[config.mk]
export PLATFORM = ihp-sg13g2
export DESIGN_NAME = packet_sink_mc
export DESIGN_NICKNAME = d
export VERILOG_FILES = /design/src/rtl/packet_sink_mc.sv
export SDC_FILE = /design/constraint.sdc
export NUM_CORES = 1
export LEC_CHECK = 0
export ABC_AREA = 0
export BUFFER_PORTS_ARGS = -buffer_cell sg13g2_buf_2
export CAP_MARGIN = 30
export CORE_AREA = 20 20 180 183
export CTS_CLUSTER_DIAMETER = 150
export DETAILED_ROUTE_END_ITERATION = 10
export DIE_AREA = 0 0 200 203
export GPL_ROUTABILITY_DRIVEN = 0
export MAX_ROUTING_LAYER = Metal4
export PLACE_DENSITY = 0.77
export SETUP_SLACK_MARGIN = 0.02
export SKIP_CTS_REPAIR_TIMING = 1
export SLEW_MARGIN = 20
export SYNTH_ARGS = -nofsm -noshare
export SYNTH_HDL_FRONTEND = slang
export SYNTH_SLANG_ARGS = --single-unit
export TNS_END_PERCENT = 1
[constraint.sdc]
create_clock -name clk -period 2 [get_ports clk]
set_input_delay 0.2 -clock clk [delete_from_list [all_inputs] [get_ports clk]]
set_output_delay 0.2 -clock clk [all_outputs]
set_load 0.03 [all_outputs]
[src/rtl/packet_sink_mc.sv]
// Multi-channel NoC packet sink: per-channel framing FSM, destination check, packet-length report and aggregate counters.
// Optional ack throttling with per-channel LFSRs is enabled by defining PACKET_SINK_THROTTLE_EN.
module packet_sink_mc #(
  parameter int CHANNELS  = 4,
  parameter int ID        = 0,
  parameter int SIZE      = 8,
  parameter int DEST_BITS = 4,
  parameter int LEN_BITS  = 6,
  parameter int CNT_BITS  = 16
) (
  input  logic                         clk,
  input  logic                         reset,
  input  logic                         enable,
  input  logic                         clear,
  input  logic [CHANNELS-1:0]          ch_req,
  input  logic [CHANNELS*SIZE-1:0]     ch_flit,
  output logic [CHANNELS-1:0]          ch_ack,
  output logic [CHANNELS-1:0]          pkt_done,
  output logic [CHANNELS*LEN_BITS-1:0] pkt_len,
  output logic [CNT_BITS-1:0]          pkt_count,
  output logic [CNT_BITS-1:0]          flit_count,
  output logic [CNT_BITS-1:0]          err_count
);

  localparam int NUM_W = $clog2(CHANNELS + 1);
  localparam int ERR_W = $clog2(2 * CHANNELS + 1);

  typedef enum logic {IDLE = 1'b0, BODY = 1'b1} state_t;

  function automatic logic [LEN_BITS-1:0] sat_inc(input logic [LEN_BITS-1:0] a);
    return (a == '1) ? a : a + LEN_BITS'(1);
  endfunction

  function automatic logic [CNT_BITS-1:0] sat_add(input logic [CNT_BITS-1:0] a,
                                                  input logic [ERR_W-1:0] b);
    logic [CNT_BITS:0] s;
    s = {1'b0, a} + (CNT_BITS + 1)'(b);
    return s[CNT_BITS] ? '1 : s[CNT_BITS-1:0];
  endfunction

  logic [CHANNELS-1:0] r_ack;
  logic [CHANNELS-1:0] r_done;
  logic [CHANNELS-1:0] w_xfer;
  logic [CHANNELS-1:0] w_throttle;
  logic [CHANNELS-1:0] w_done;
  logic [1:0]          w_err [CHANNELS];
  logic [CNT_BITS-1:0] r_pkt_cnt, r_flit_cnt, r_err_cnt;
  logic [NUM_W-1:0]    w_nflit, w_npkt;
  logic [ERR_W-1:0]    w_nerr;
  logic                w_unused_flit;

  // Only head/tail/dest bits carry meaning; the rest of each flit is payload we ignore.
  assign w_unused_flit = ^ch_flit;
  assign w_xfer        = ch_req & r_ack;

  genvar g;
  generate
    for (g = 0; g < CHANNELS; g++) begin : g_ch
      localparam logic [DEST_BITS-1:0] DEST_EXP = DEST_BITS'(ID + g);

      state_t              r_state, w_state_nxt;
      logic [LEN_BITS-1:0] r_len, w_len_nxt, r_pkt_len;
      logic                w_head, w_tail, w_miss, w_done_ch;
      logic [1:0]          w_err_ch;

      assign w_head = ch_flit[g*SIZE + SIZE - 1];
      assign w_tail = ch_flit[g*SIZE + SIZE - 2];
      assign w_miss = w_head & (ch_flit[g*SIZE +: DEST_BITS] != DEST_EXP);

      // A misrouted head flit is still tracked; its error adds to any framing error.
      always_comb begin
        w_state_nxt = r_state;
        w_len_nxt   = r_len;
        w_done_ch   = 1'b0;
        w_err_ch    = {1'b0, w_xfer[g] & w_miss};
        if (w_xfer[g]) begin
          case (r_state)
            IDLE: begin
              if (w_head) begin
                w_len_nxt = LEN_BITS'(1);
                if (w_tail) w_done_ch = 1'b1;
                else        w_state_nxt = BODY;
              end else begin
                w_err_ch = 2'd1;
              end
            end
            BODY: begin
              if (w_head) begin
                w_err_ch  = w_err_ch + 2'd1;
                w_len_nxt = LEN_BITS'(1);
              end else begin
                w_len_nxt = sat_inc(r_len);
              end
              if (w_tail) begin
                w_done_ch   = 1'b1;
                w_state_nxt = IDLE;
              end
            end
            default: w_state_nxt = IDLE;
          endcase
        end
      end

      always_ff @(posedge clk or negedge reset) begin
        if (!reset) begin
          r_state   <= IDLE;
          r_len     <= '0;
          r_pkt_len <= '0;
          r_done[g] <= 1'b0;
        end else if (clear) begin
          r_state   <= IDLE;
          r_len     <= '0;
          r_pkt_len <= '0;
          r_done[g] <= 1'b0;
        end else begin
          r_state   <= w_state_nxt;
          r_len     <= w_len_nxt;
          r_done[g] <= w_done_ch;
          if (w_done_ch) r_pkt_len <= w_len_nxt;
        end
      end

      assign w_done[g]                         = w_done_ch;
      assign w_err[g]                          = w_err_ch;
      assign pkt_len[g*LEN_BITS +: LEN_BITS]   = r_pkt_len;

`ifdef PACKET_SINK_THROTTLE_EN
      localparam logic [7:0] SEED = 8'(((ID + g) % 255) + 1);
      logic [7:0] r_lfsr;

      // Fibonacci LFSR, taps 8,6,5,4; free-running regardless of enable/clear.
      always_ff @(posedge clk or negedge reset) begin
        if (!reset) r_lfsr <= SEED;
        else        r_lfsr <= {r_lfsr[6:0], r_lfsr[7] ^ r_lfsr[5] ^ r_lfsr[4] ^ r_lfsr[3]};
      end

      assign w_throttle[g] = (r_lfsr[1:0] == 2'b00);
`else
      assign w_throttle[g] = 1'b0;
`endif
    end
  endgenerate

  always_comb begin
    w_nflit = '0;
    w_npkt  = '0;
    w_nerr  = '0;
    for (int i = 0; i < CHANNELS; i++) begin
      w_nflit = w_nflit + NUM_W'(w_xfer[i]);
      w_npkt  = w_npkt + NUM_W'(w_done[i]);
      w_nerr  = w_nerr + ERR_W'(w_err[i]);
    end
  end

  // Ack is registered and independent of ch_req so upstream sees a clean ready.
  always_ff @(posedge clk or negedge reset) begin
    if (!reset) begin
      r_ack      <= '0;
      r_pkt_cnt  <= '0;
      r_flit_cnt <= '0;
      r_err_cnt  <= '0;
    end else begin
      r_ack <= {CHANNELS{enable & ~clear}} & ~w_throttle;
      if (clear) begin
        r_pkt_cnt  <= '0;
        r_flit_cnt <= '0;
        r_err_cnt  <= '0;
      end else begin
        r_pkt_cnt  <= r_pkt_cnt + CNT_BITS'(w_npkt);
        r_flit_cnt <= r_flit_cnt + CNT_BITS'(w_nflit);
        r_err_cnt  <= sat_add(r_err_cnt, w_nerr);
      end
    end
  end

  assign ch_ack     = r_ack;
  assign pkt_done   = r_done;
  assign pkt_count  = r_pkt_cnt;
  assign flit_count = r_flit_cnt;
  assign err_count  = r_err_cnt;

endmodule

==> run_results.csv, run 1 <==
group,metric,value,unit
run_status,status,"complete, but fails checks",
run_status,violations,"fanout limit, setup timing",
worst_hold_path,worstHoldStart,"ch_flit[6]",
clock_tree,path_clk_slew,0.03,ns
synthesis,synth_seq_cells,105,
sta,clock.fmax,495,MHz
synthesis,yosys.area_share.simple,0.238,
route,wl_metal2,11.0,mm
worst_hold_path,min_path_cells,2,
finish,n_fill_cell,1464,
pwr,clkPwrFrac,0.368,
job,maxCapViolCount,0,
sta,finalSetupViolations,3,
worst_hold_path,whs_endpoint,"g_ch[0].r_state",
pwr,p_int,4260,uW
grt,grt_pass1_wl,31.9,mm
floorplanning,coreArea,25400,sq um
finish,mostFrequentLayoutCells,"buf_2 (122), dfrbpq_1 (104), buf_1 (90)",
route,drtIter0Drc,225,
sta,tightest_slew,0.230,ns
worst_setup_path,r2r-start,"ch_ack[0]",
synthesis,synthCells,627,
sta,slew_viol_final,0,
route,drt_first_pass_iters,4,
clock_tree,clockBufferDepth,2,
pwr,power.total,5090,uW
sta,slew-limit-headroom,0.908,
synthesis,synth_comb_area_leader,"simple AND/OR/NAND/NOR gates",
floorplanning,die_w,200,um
worst_setup_path,endpoint_kind,"flop",
worst_setup_path,cpPeakStageDelay,0.22,ns
clock_tree,clock_sinks,105,
worst_hold_path,min_path_type,"in2reg",
route,drt_wl_total,20.5,mm
grt,antenna_found_initial,0,
worst_setup_path,critPathArrivalTime,2.17,ns
synthesis,yosys_warnings,1,
worst_setup_path,r2r_cells,12,
floorplanning,rows,42,
finish,areaGrowthSynthToFinish,20.8,%
finish,layout-drive-gt1-share,0.203,
synthesis,synth_nets,667,
pwr,switchingPower,827,uW
synthesis,yosysSeqAreaShare,0.486,
route,route.metal4.wl,549,um
floorplanning,start_util,0.417,
placement,port_buffers,111,
route,vias,4856,
pwr,p_comb_frac,0.062,
sta,finalCritPeriodShare,1.01,
sta,holdWs,0.0608,ns
sta,finalCriticalPeriod,2.02,ns
finish,seq_area,5150,sq um
route,wire_per_inst,25.0,um
pwr,p_leak,0.856,uW
clock_tree,cts-root-buf,"buf_8",
route,wl_metal3,9.02,mm
floorplanning,die-area,40600,sq um
worst_setup_path,crit_type,"reg2reg",
grt,track_usage,0.0937,
sta,rsz0062_at_grt,"true",
synthesis,synth_area_per_cell,16.9,sq um
synthesis,syn-cell-area,10600,sq um
grt,grt_overflow,0,
clock_tree,clk_latency,0.30,ns
synthesis,synth-compound-area-share,0.0918,
floorplanning,taps,0,
synthesis,synthXorXnorAreaFrac,0.0754,
worst_setup_path,crit_slowest_cell,"dfrbpq_2",
floorplanning,die_h,203,um
worst_setup_path,critPathRequiredTime,2.15,ns
route,drc,0,
pwr,switching_share,0.162,
finish,layout.nets,850,
finish,antenna_cells,0,
synthesis,synthMuxAreaShare,0.0548,
pwr,power_density,398,nW/um^2
sta,final-hold-violation-count,0,
pwr,pwr-share-seq,0.570,
finish,final_common_cell,"buf_2",
pwr,peakVddDrop,6.62,mV
worst_setup_path,cp_cell_sequence,"buf_8 > nand2_2 > nor3_2 > xor2_1 > xor2_1 > and2_1 > o21ai_1 > a221oi_1 > and4_1 > buf_1 > nand2_2 > a221oi_1",
sta,fin_skew,0.00430,ns
synthesis,synth_cell_types,35,
grt,grt_max_degree,17,
grt,grt_pass1_vias,4895,
worst_setup_path,crit_fanout,8,
finish,multi_input_area,4910,sq um
worst_setup_path,reg2reg_slack,-0.02,ns
placement,hpwl,16.3,mm
route,antenna_left,0,
sta,setup_slack,-0.0198,ns
clock_tree,htreeDepth,4,
sta,fanout_violations,1,
clock_tree,cts_inserted_buffers,17,
floorplanning,ios,120,
worst_setup_path,worstSetupStartpointType,"flop",
worst_setup_path,worstReg2RegEnd,"err_count[3]",
clock_tree,cts_tree,"built",
route,viasPerCell,5.90,
## final cells by class
| cell class | count | share of cell area |
|---|---|---|
| inverter | 27 | 0.0115 |
| sequential | 105 | 0.402 |
| clock buffer | 25 | 0.0631 |
| multi-input combinational | 453 | 0.383 |
| clock inverter | 7 | 0.00298 |
| timing repair buffer | 206 | 0.137 |
## power by group through the flow
stage / sequential, uW / combinational [uW] / clock (uW)
floorplan: 2940 / 175 / 0
finish: 2900 / 317 / 1870
global placement: 2930 / 313 / 0
global route: 2900 / 347 / 1980
CTS: 2900 / 318 / 1910
detailed placement: 2930 / 317 / 0
## worst max-delay path, delay by kind of cell (launching register included)
family	cells	cell delay [ns]
AOI/OAI and AO/OA	3	0.43
DFF	1	0.22
and+or+nand+nor	5	0.60
buffers and inverters	2	0.25
xor gates and xnor gates	2	0.38
## state kept, by name, summed over array words and instances, names as in the netlist
name,count
pkt_count,16
g_ch.r_state,4
flit_count,16
err_count,16
pkt_done,4
g_ch.r_len,24
g_ch.r_pkt_len,24
ch_ack,1
## cell usage after synthesis, drive strengths merged
cell,number,area [sq um]
dfrbpq,105,5140
nor2,58,425
a21oi,48,446
buf,42,426
and2,40,363
nand2,34,261
xnor2,34,494
mux2,32,581
inv,27,147
nand4,27,294
nor3,25,249
o21ai,25,227
nand3,24,218
xor2,21,305
nor2b,20,181
and3,15,191
a221oi,13,189
or2,10,94.3
and4,8,116
a21o,7,88.9
nor4,4,65.3
nand2b,3,27.2
a22oi,2,21.7
or3,2,25.4
nand3b,1,12.7
## cell families after synthesis
group,after synthesis
and+or+nand+nor,271
buffers and inverters,69
muxes,32
DFF,105
xor gates and xnor gates,55
AOI/OAI and AO/OA,95
## layer usage
| layer | track usage | share of wire | vias to the layer above |
|---|---|---|---|
| Metal1 | - | - | 2626 |
| Metal2 | 0.168 | 0.53 | 2136 |
| Metal3 | 0.109 | 0.44 | 94 |
| Metal4 | 0 | 0.027 | 0 |
| Metal5 | - | 0 | - |
## stage by stage
step	cells	cell area, sq um	setup WS [ns]	util	setup TNS [ns]
2_1_floorplan	627	10600	-0.0213	-	-0.0389
4_1_cts	818	12700	-0.142	0.501	-0.691
6_report	823	12800	-0.0198	0.504	-0.0264
3_3_place_gp	786	11900	-0.0979	0.468	-0.487
5_1_grt	823	12800	-0.173	0.504	-2.34
3_5_place_dp	786	11900	-0.162	0.468	-1.39
## worst max-delay path by stage
stage	slack [ns]	start	cells past startpoint	to
floorplan	-0.02	ch_ack[0]	14	err_count[13]
global placement	-0.1	ch_flit[15]	14	pkt_count[12]
detailed placement	-0.16	ch_flit[15]	15	pkt_count[10]
CTS	-0.14	ch_ack[0]	13	pkt_count[10]
global route	-0.17	ch_ack[0]	13	pkt_count[12]
finish	-0.02	ch_ack[0]	12	err_count[3]
Note: power is estimated with default switching activity, not from simulation.
==> run 2: changes to the inputs <==
Settings changed: PLACE_DENSITY 0.77 to 0.74.
Clock period 2 ns to 2.1 ns, I/O delays scaled along.
==> run 2 against run 1 <==
Compared with the run above:
- the run ends with fanout limit unresolved
- flip-flop and latch count unchanged
- global-route usage decreased by 0.23 points
- combinational power decreased by 7.6%
- critical endpoint is now err_count[14]
- largest power group unchanged
==> run_results.csv, run 2 (same netlist as run 1, synthesis figures left out) <==
group,metric,value,unit
route,drc,0,
route,wire_per_inst,25.4,um
sta,tightest_slew,0.245,ns
run_status,violations,"fanout limit",
floorplanning,coreArea,25400,sq um
grt,grt_pass1_vias,4881,
grt,track_usage,0.0914,
run_status,status,"complete, but fails checks",
worst_setup_path,r2r-start,"ch_ack[0]",
worst_setup_path,endpoint_kind,"flop",
clock_tree,htreeDepth,4,
route,antenna_left,0,
finish,layout-drive-gt1-share,0.200,
route,drt_first_pass_iters,4,
floorplanning,die_h,203,um
pwr,p_leak,0.876,uW
worst_hold_path,whs_endpoint,"g_ch[0].r_state",
finish,areaGrowthSynthToFinish,18.5,%
clock_tree,clk_latency,0.31,ns
sta,fin_skew,0.0190,ns
sta,finalCriticalPeriod,2.03,ns
sta,finalSetupViolations,0,
finish,layout.nets,830,
sta,slew-limit-headroom,0.902,
finish,fin_cells,795,
floorplanning,die-area,40600,sq um
sta,fin_setup_tns,0,ns
worst_setup_path,worstSetupStartpointType,"flop",
worst_setup_path,worstSetupStartpoint,"ch_ack[0]",
worst_setup_path,worstReg2RegEnd,"err_count[14]",
grt,grt_pass1_wl,31.1,mm
worst_hold_path,min_path_type,"in2reg",
floorplanning,die_w,200,um
worst_setup_path,critPathRequiredTime,2.29,ns
sta,clock.fmax,493,MHz
grt,grt_max_degree,17,
pwr,peakVddDrop,19.2,mV
placement,hpwl,16.1,mm
floorplanning,taps,0,
route,drtIter0Drc,232,
worst_hold_path,worstHoldStart,"ch_flit[6]",
clock_tree,clock_sinks,105,
floorplanning,ios,120,
finish,reg_top3,"g_ch.r_len: 24 flops, g_ch.r_pkt_len: 24 flops",
clock_tree,clockBufferDepth,2,
clock_tree,cts-root-buf,"buf_8",
pwr,power_density,382,nW/um^2
sta,fanout_violations,1,
clock_tree,path_clk_slew,0.03,ns
floorplanning,start_util,0.417,
placement,placedCellCount,761,
job,maxCapViolCount,0,
finish,antenna_cells,0,
worst_setup_path,crit_fanout,8,
route,vias,4777,
finish,utilization,0.494,
sta,slew_viol_final,0,
floorplanning,rows,42,
worst_setup_path,critPathArrivalTime,2.22,ns
grt,grt_overflow,0,
sta,finalCritPeriodShare,0.967,
finish,n_fill_cell,1446,
worst_setup_path,r2r_cells,12,
worst_hold_path,min_path_cells,2,
sta,rsz0062_at_grt,"true",
clock_tree,cts_tree,"built",
worst_setup_path,crit_type,"reg2reg",
route,viasPerCell,6.01,
placement,port_buffers,111,
sta,final-hold-violation-count,0,
finish,mostFrequentLayoutCells,"buf_2 (118), dfrbpq_1 (103), buf_1 (67)",
clock_tree,cts_inserted_buffers,17,
finish,final_common_cell,"buf_2",
worst_setup_path,reg2reg_slack,0.07,ns
route,drt_wl_total,20.2,mm
grt,antenna_found_initial,0,
run 2: final cells by class:
type,instances,area [sq um],share of cell area
timing repair buffer,186,1580,0.126
inverter,27,147,0.0117
sequential,105,5150,0.410
multi-input combinational,453,4890,0.389
clock buffer,17,749,0.0597
clock inverter,7,38.1,0.00304
run 2: worst max-delay path, stage by stage (launching register included):
cell and delay (ns):
dfrbpq_2 0.24, nand4_1 0.13, a21oi_2 0.10, xor2_1 0.17, xor2_1 0.21, and2_1 0.13, o21ai_1 0.07, a221oi_1 0.21
buf_1 0.11, buf_1 0.06, nand4_1 0.14, nor3_2 0.16, mux2_1 0.19
run 2: worst max-delay path by stage:
stage,end,slack [ns],cells past startpoint
2_1_floorplan,err_count[13],0.03,14
3_3_place_gp,pkt_count[15],-0.01,12
3_5_place_dp,pkt_count[15],-0.08,11
4_1_cts,pkt_count[15],-0.09,11
5_1_grt,err_count[1],-0.02,12
6_report,err_count[14],0.07,12
run 2: metal layers:
metal | track usage | wire length, um | up-vias | share of wire
Metal1 | - | - | 2578 | -
Metal2 | 0.162 | 10800 | 2119 | 0.54
Metal3 | 0.108 | 8900 | 80 | 0.44
Metal4 | 0 | 442 | 0 | 0.022
Metal5 | - | 0 | - | 0
run 2: where the power goes:
group	total [uW]	switching, uW	internal [uW]
combinational	293	175	119
sequential	2760	21.7	2740
clock	1730	582	1150
run 2: stage by stage:
| stage | power [uW] | cell area (sq um) | setup slack, ns | hold slack, ns |
|---|---|---|---|---|
| 2_1_floorplan | 2970 | 10600 | 0.0346 | 0.282 |
| 3_3_place_gp | 3080 | 11700 | -0.0105 | 0.304 |
| 3_5_place_dp | 3080 | 11700 | -0.0755 | 0.304 |
| 4_1_cts | 4820 | 12500 | -0.0904 | 0.0298 |
| 5_1_grt | 4930 | 12500 | -0.0168 | 0.0244 |
| 6_report | 4790 | 12500 | 0.0699 | 0.0578 |
==> run 3: changes to the inputs <==
Settings changed: BUFFER_PORTS_ARGS -buffer_cell sg13g2_buf_2 to -buffer_cell sg13g2_buf_4, CORE_AREA 20 20 180 183 to 20 20 159 162, DIE_AREA 0 0 200 203 to 0 0 179 182, PLACE_DENSITY 0.74 to 0.92.
==> run 3 against run 2 <==
Compared with the run above:
- the flow still finishes with violations (fanout limit)
- sequential share of layout area is 2.2 points lower
- sequential power hardly changed
- cell count is 1.3% higher
- via count is 8.4% higher
- first-iteration DRC count is 43% higher
- fmax hardly changed
- combinational power is 13% higher
==> run_results.csv, run 3 (same netlist as run 1, synthesis figures left out) <==
group,metric,value,unit
worst_setup_path,worstReg2RegEnd,"pkt_count[10]",
sta,fin_skew,0.00890,ns
clock_tree,cts_tree,"built",
floorplanning,ios,120,
clock_tree,htreeDepth,4,
placement,port_buffers,111,
floorplanning,start_util,0.561,
clock_tree,clockBufferDepth,2,
pwr,switching_share,0.163,
worst_hold_path,min_path_type,"in2reg",
finish,design_area,13300,sq um
run_status,violations,"fanout limit",
floorplanning,die_w,179,um
worst_setup_path,cpPeakStageDelay,0.23,ns
clock_tree,cts_inserted_buffers,17,
worst_setup_path,critPathArrivalTime,2.20,ns
worst_hold_path,min_path_cells,2,
route,drc,0,
clock_tree,clock_sinks,105,
finish,mostFrequentLayoutCells,"buf_4 (113), dfrbpq_1 (103), buf_1 (74)",
route,viasPerCell,6.43,
route,drtIter0Drc,332,
worst_setup_path,crit_fanout,7,
sta,rsz0062_at_grt,"true",
grt,grt_pass1_vias,5037,
job,maxCapViolCount,0,
route,antenna_left,0,
run_status,status,"complete, but fails checks",
grt,grt.busiest_layer,"Metal2",
pwr,peakVddDrop,10.6,mV
pwr,pwr-share-seq,0.567,
sta,tightest_slew,0.377,ns
route,wire_per_inst,27.0,um
sta,holdWs,0.0734,ns
worst_setup_path,endpoint_kind,"flop",
pwr,p_int,4080,uW
worst_setup_path,crit_top_cell,"buf_2",
grt,grt_max_degree,17,
finish,layout.nets,832,
worst_setup_path,worstSetupStartpoint,"ch_ack[0]",
grt,grt_pass1_wl,33.6,mm
pwr,clkPwrFrac,0.365,
sta,slew_viol_final,0,
clock_tree,path_clk_slew,0.03,ns
floorplanning,die-area,32600,sq um
finish,reg_top3,"g_ch.r_len: 24 flops, g_ch.r_pkt_len: 24 flops",
sta,finalCritPeriodShare,0.966,
clock_tree,clk_latency,0.30,ns
finish,fin_cells,805,
clock_tree,cts-root-buf,"buf_8",
pwr,p_comb_frac,0.068,
sta,finalCriticalPeriod,2.03,ns
route,drt_wl_total,21.7,mm
grt,track_usage,0.123,
worst_setup_path,crit_type,"reg2reg",
finish,antenna_cells,0,
worst_hold_path,worstHoldStart,"enable",
grt,antenna_found_initial,0,
finish,n_fill_cell,797,
worst_setup_path,r2r-start,"ch_ack[0]",
finish,layout-drive-gt1-share,0.204,
worst_setup_path,crit_slowest_cell,"dfrbpq_2",
floorplanning,rows,36,
worst_setup_path,cp_cell_sequence,"buf_2 > and3_2 > a22oi_1 > buf_1 > a21oi_1 > a221oi_1 > o21ai_1 > buf_2 > nand4_1 > buf_2 > nor4_2 > buf_1 > nand2_1 > xor2_1 > nor2_1",
pwr,power_density,368,nW/um^2
grt,grt_overflow,0,
placement,hpwl,17.2,mm
worst_hold_path,whs_endpoint,"ch_ack[0]",
sta,finalSetupViolations,0,
placement,placed_area,12200,sq um
finish,areaGrowthSynthToFinish,25.3,%
floorplanning,taps,0,
sta,slew-limit-headroom,0.849,
worst_setup_path,worstSetupStartpointType,"flop",
sta,clock.fmax,493,MHz
route,vias,5178,
sta,fanout_violations,1,
worst_setup_path,critPathRequiredTime,2.27,ns
grt,grt_util_metal3,0.124,
worst_setup_path,reg2reg_slack,0.07,ns
floorplanning,die_h,182,um
finish,final_common_cell,"buf_4",
pwr,switchingPower,797,uW
route,drt_first_pass_iters,4,
grt,grt_use_metal4,0.00681,
finish,utilization,0.703,
floorplanning,coreArea,18900,sq um
sta,final-hold-violation-count,0,
grt,gr-usage-metal2,0.237,
worst_setup_path,r2r_cells,15,
pwr,p_leak,0.463,uW
placement,placedCellCount,758,
[run 3: changes by cell type in the layout (fill, tap and decap cells not counted), sizes merged]
| cell | delta |
|---|---|
| buf | +10 |
[run 3: worst max path at each step]
stage          slack, ns            end  cells past startpoint
6_report            0.07  pkt_count[10]                     15
5_1_grt            -0.07  err_count[13]                     11
4_1_cts            -0.11  pkt_count[12]                     11
3_5_place_dp       -0.09  pkt_count[12]                     11
3_3_place_gp        0.04  err_count[13]                     13
2_1_floorplan       0.03  err_count[13]                     14
[run 3: layout make-up]
type	count	area (sq um)	share of cell area
clock buffer	25	807	0.0609
timing repair buffer	188	2220	0.167
inverter	27	147	0.0111
clock inverter	7	38.1	0.00287
sequential	105	5150	0.388
multi-input combinational	453	4910	0.370
[run 3: metrics by stage]
stage	setup WS (ns)	TNS, ns	total power [uW]
final	0.0710	0	4880
after global routing	-0.0720	-0.541	5010
after CTS	-0.109	-0.454	4890
after detailed placement	-0.0898	-0.471	3110
after global placement	0.0366	0	3090
after floorplan	0.0346	0	2970
[run 3: layer usage]
layer / part of all wire / wire, um
Metal2: 0.55 / 11900
Metal3: 0.40 / 8650
Metal4: 0.053 / 1140
Metal5: 0 / 0
[run 3: power groups by stage]
| stage | registers [uW] | logic [uW] | clock network [uW] |
|---|---|---|---|
| floorplan | 2800 | 166 | 0 |
| detailed placement | 2790 | 319 | 0 |
| global placement | 2790 | 305 | 0 |
| global route | 2770 | 356 | 1880 |
| finish | 2770 | 330 | 1780 |
| CTS | 2770 | 322 | 1800 |
[run 3: critical path: cells and delay by family, from the launching register on]
| kind | cells | cell delay (ns) |
|---|---|---|
| flip-flops | 1 | 0.23 |
| buffers and inverters | 5 | 0.59 |
| XOR/XNOR | 1 | 0.11 |
| AO/OA/AOI/OAI | 4 | 0.42 |
| AND/OR/NAND/NOR | 5 | 0.58 |
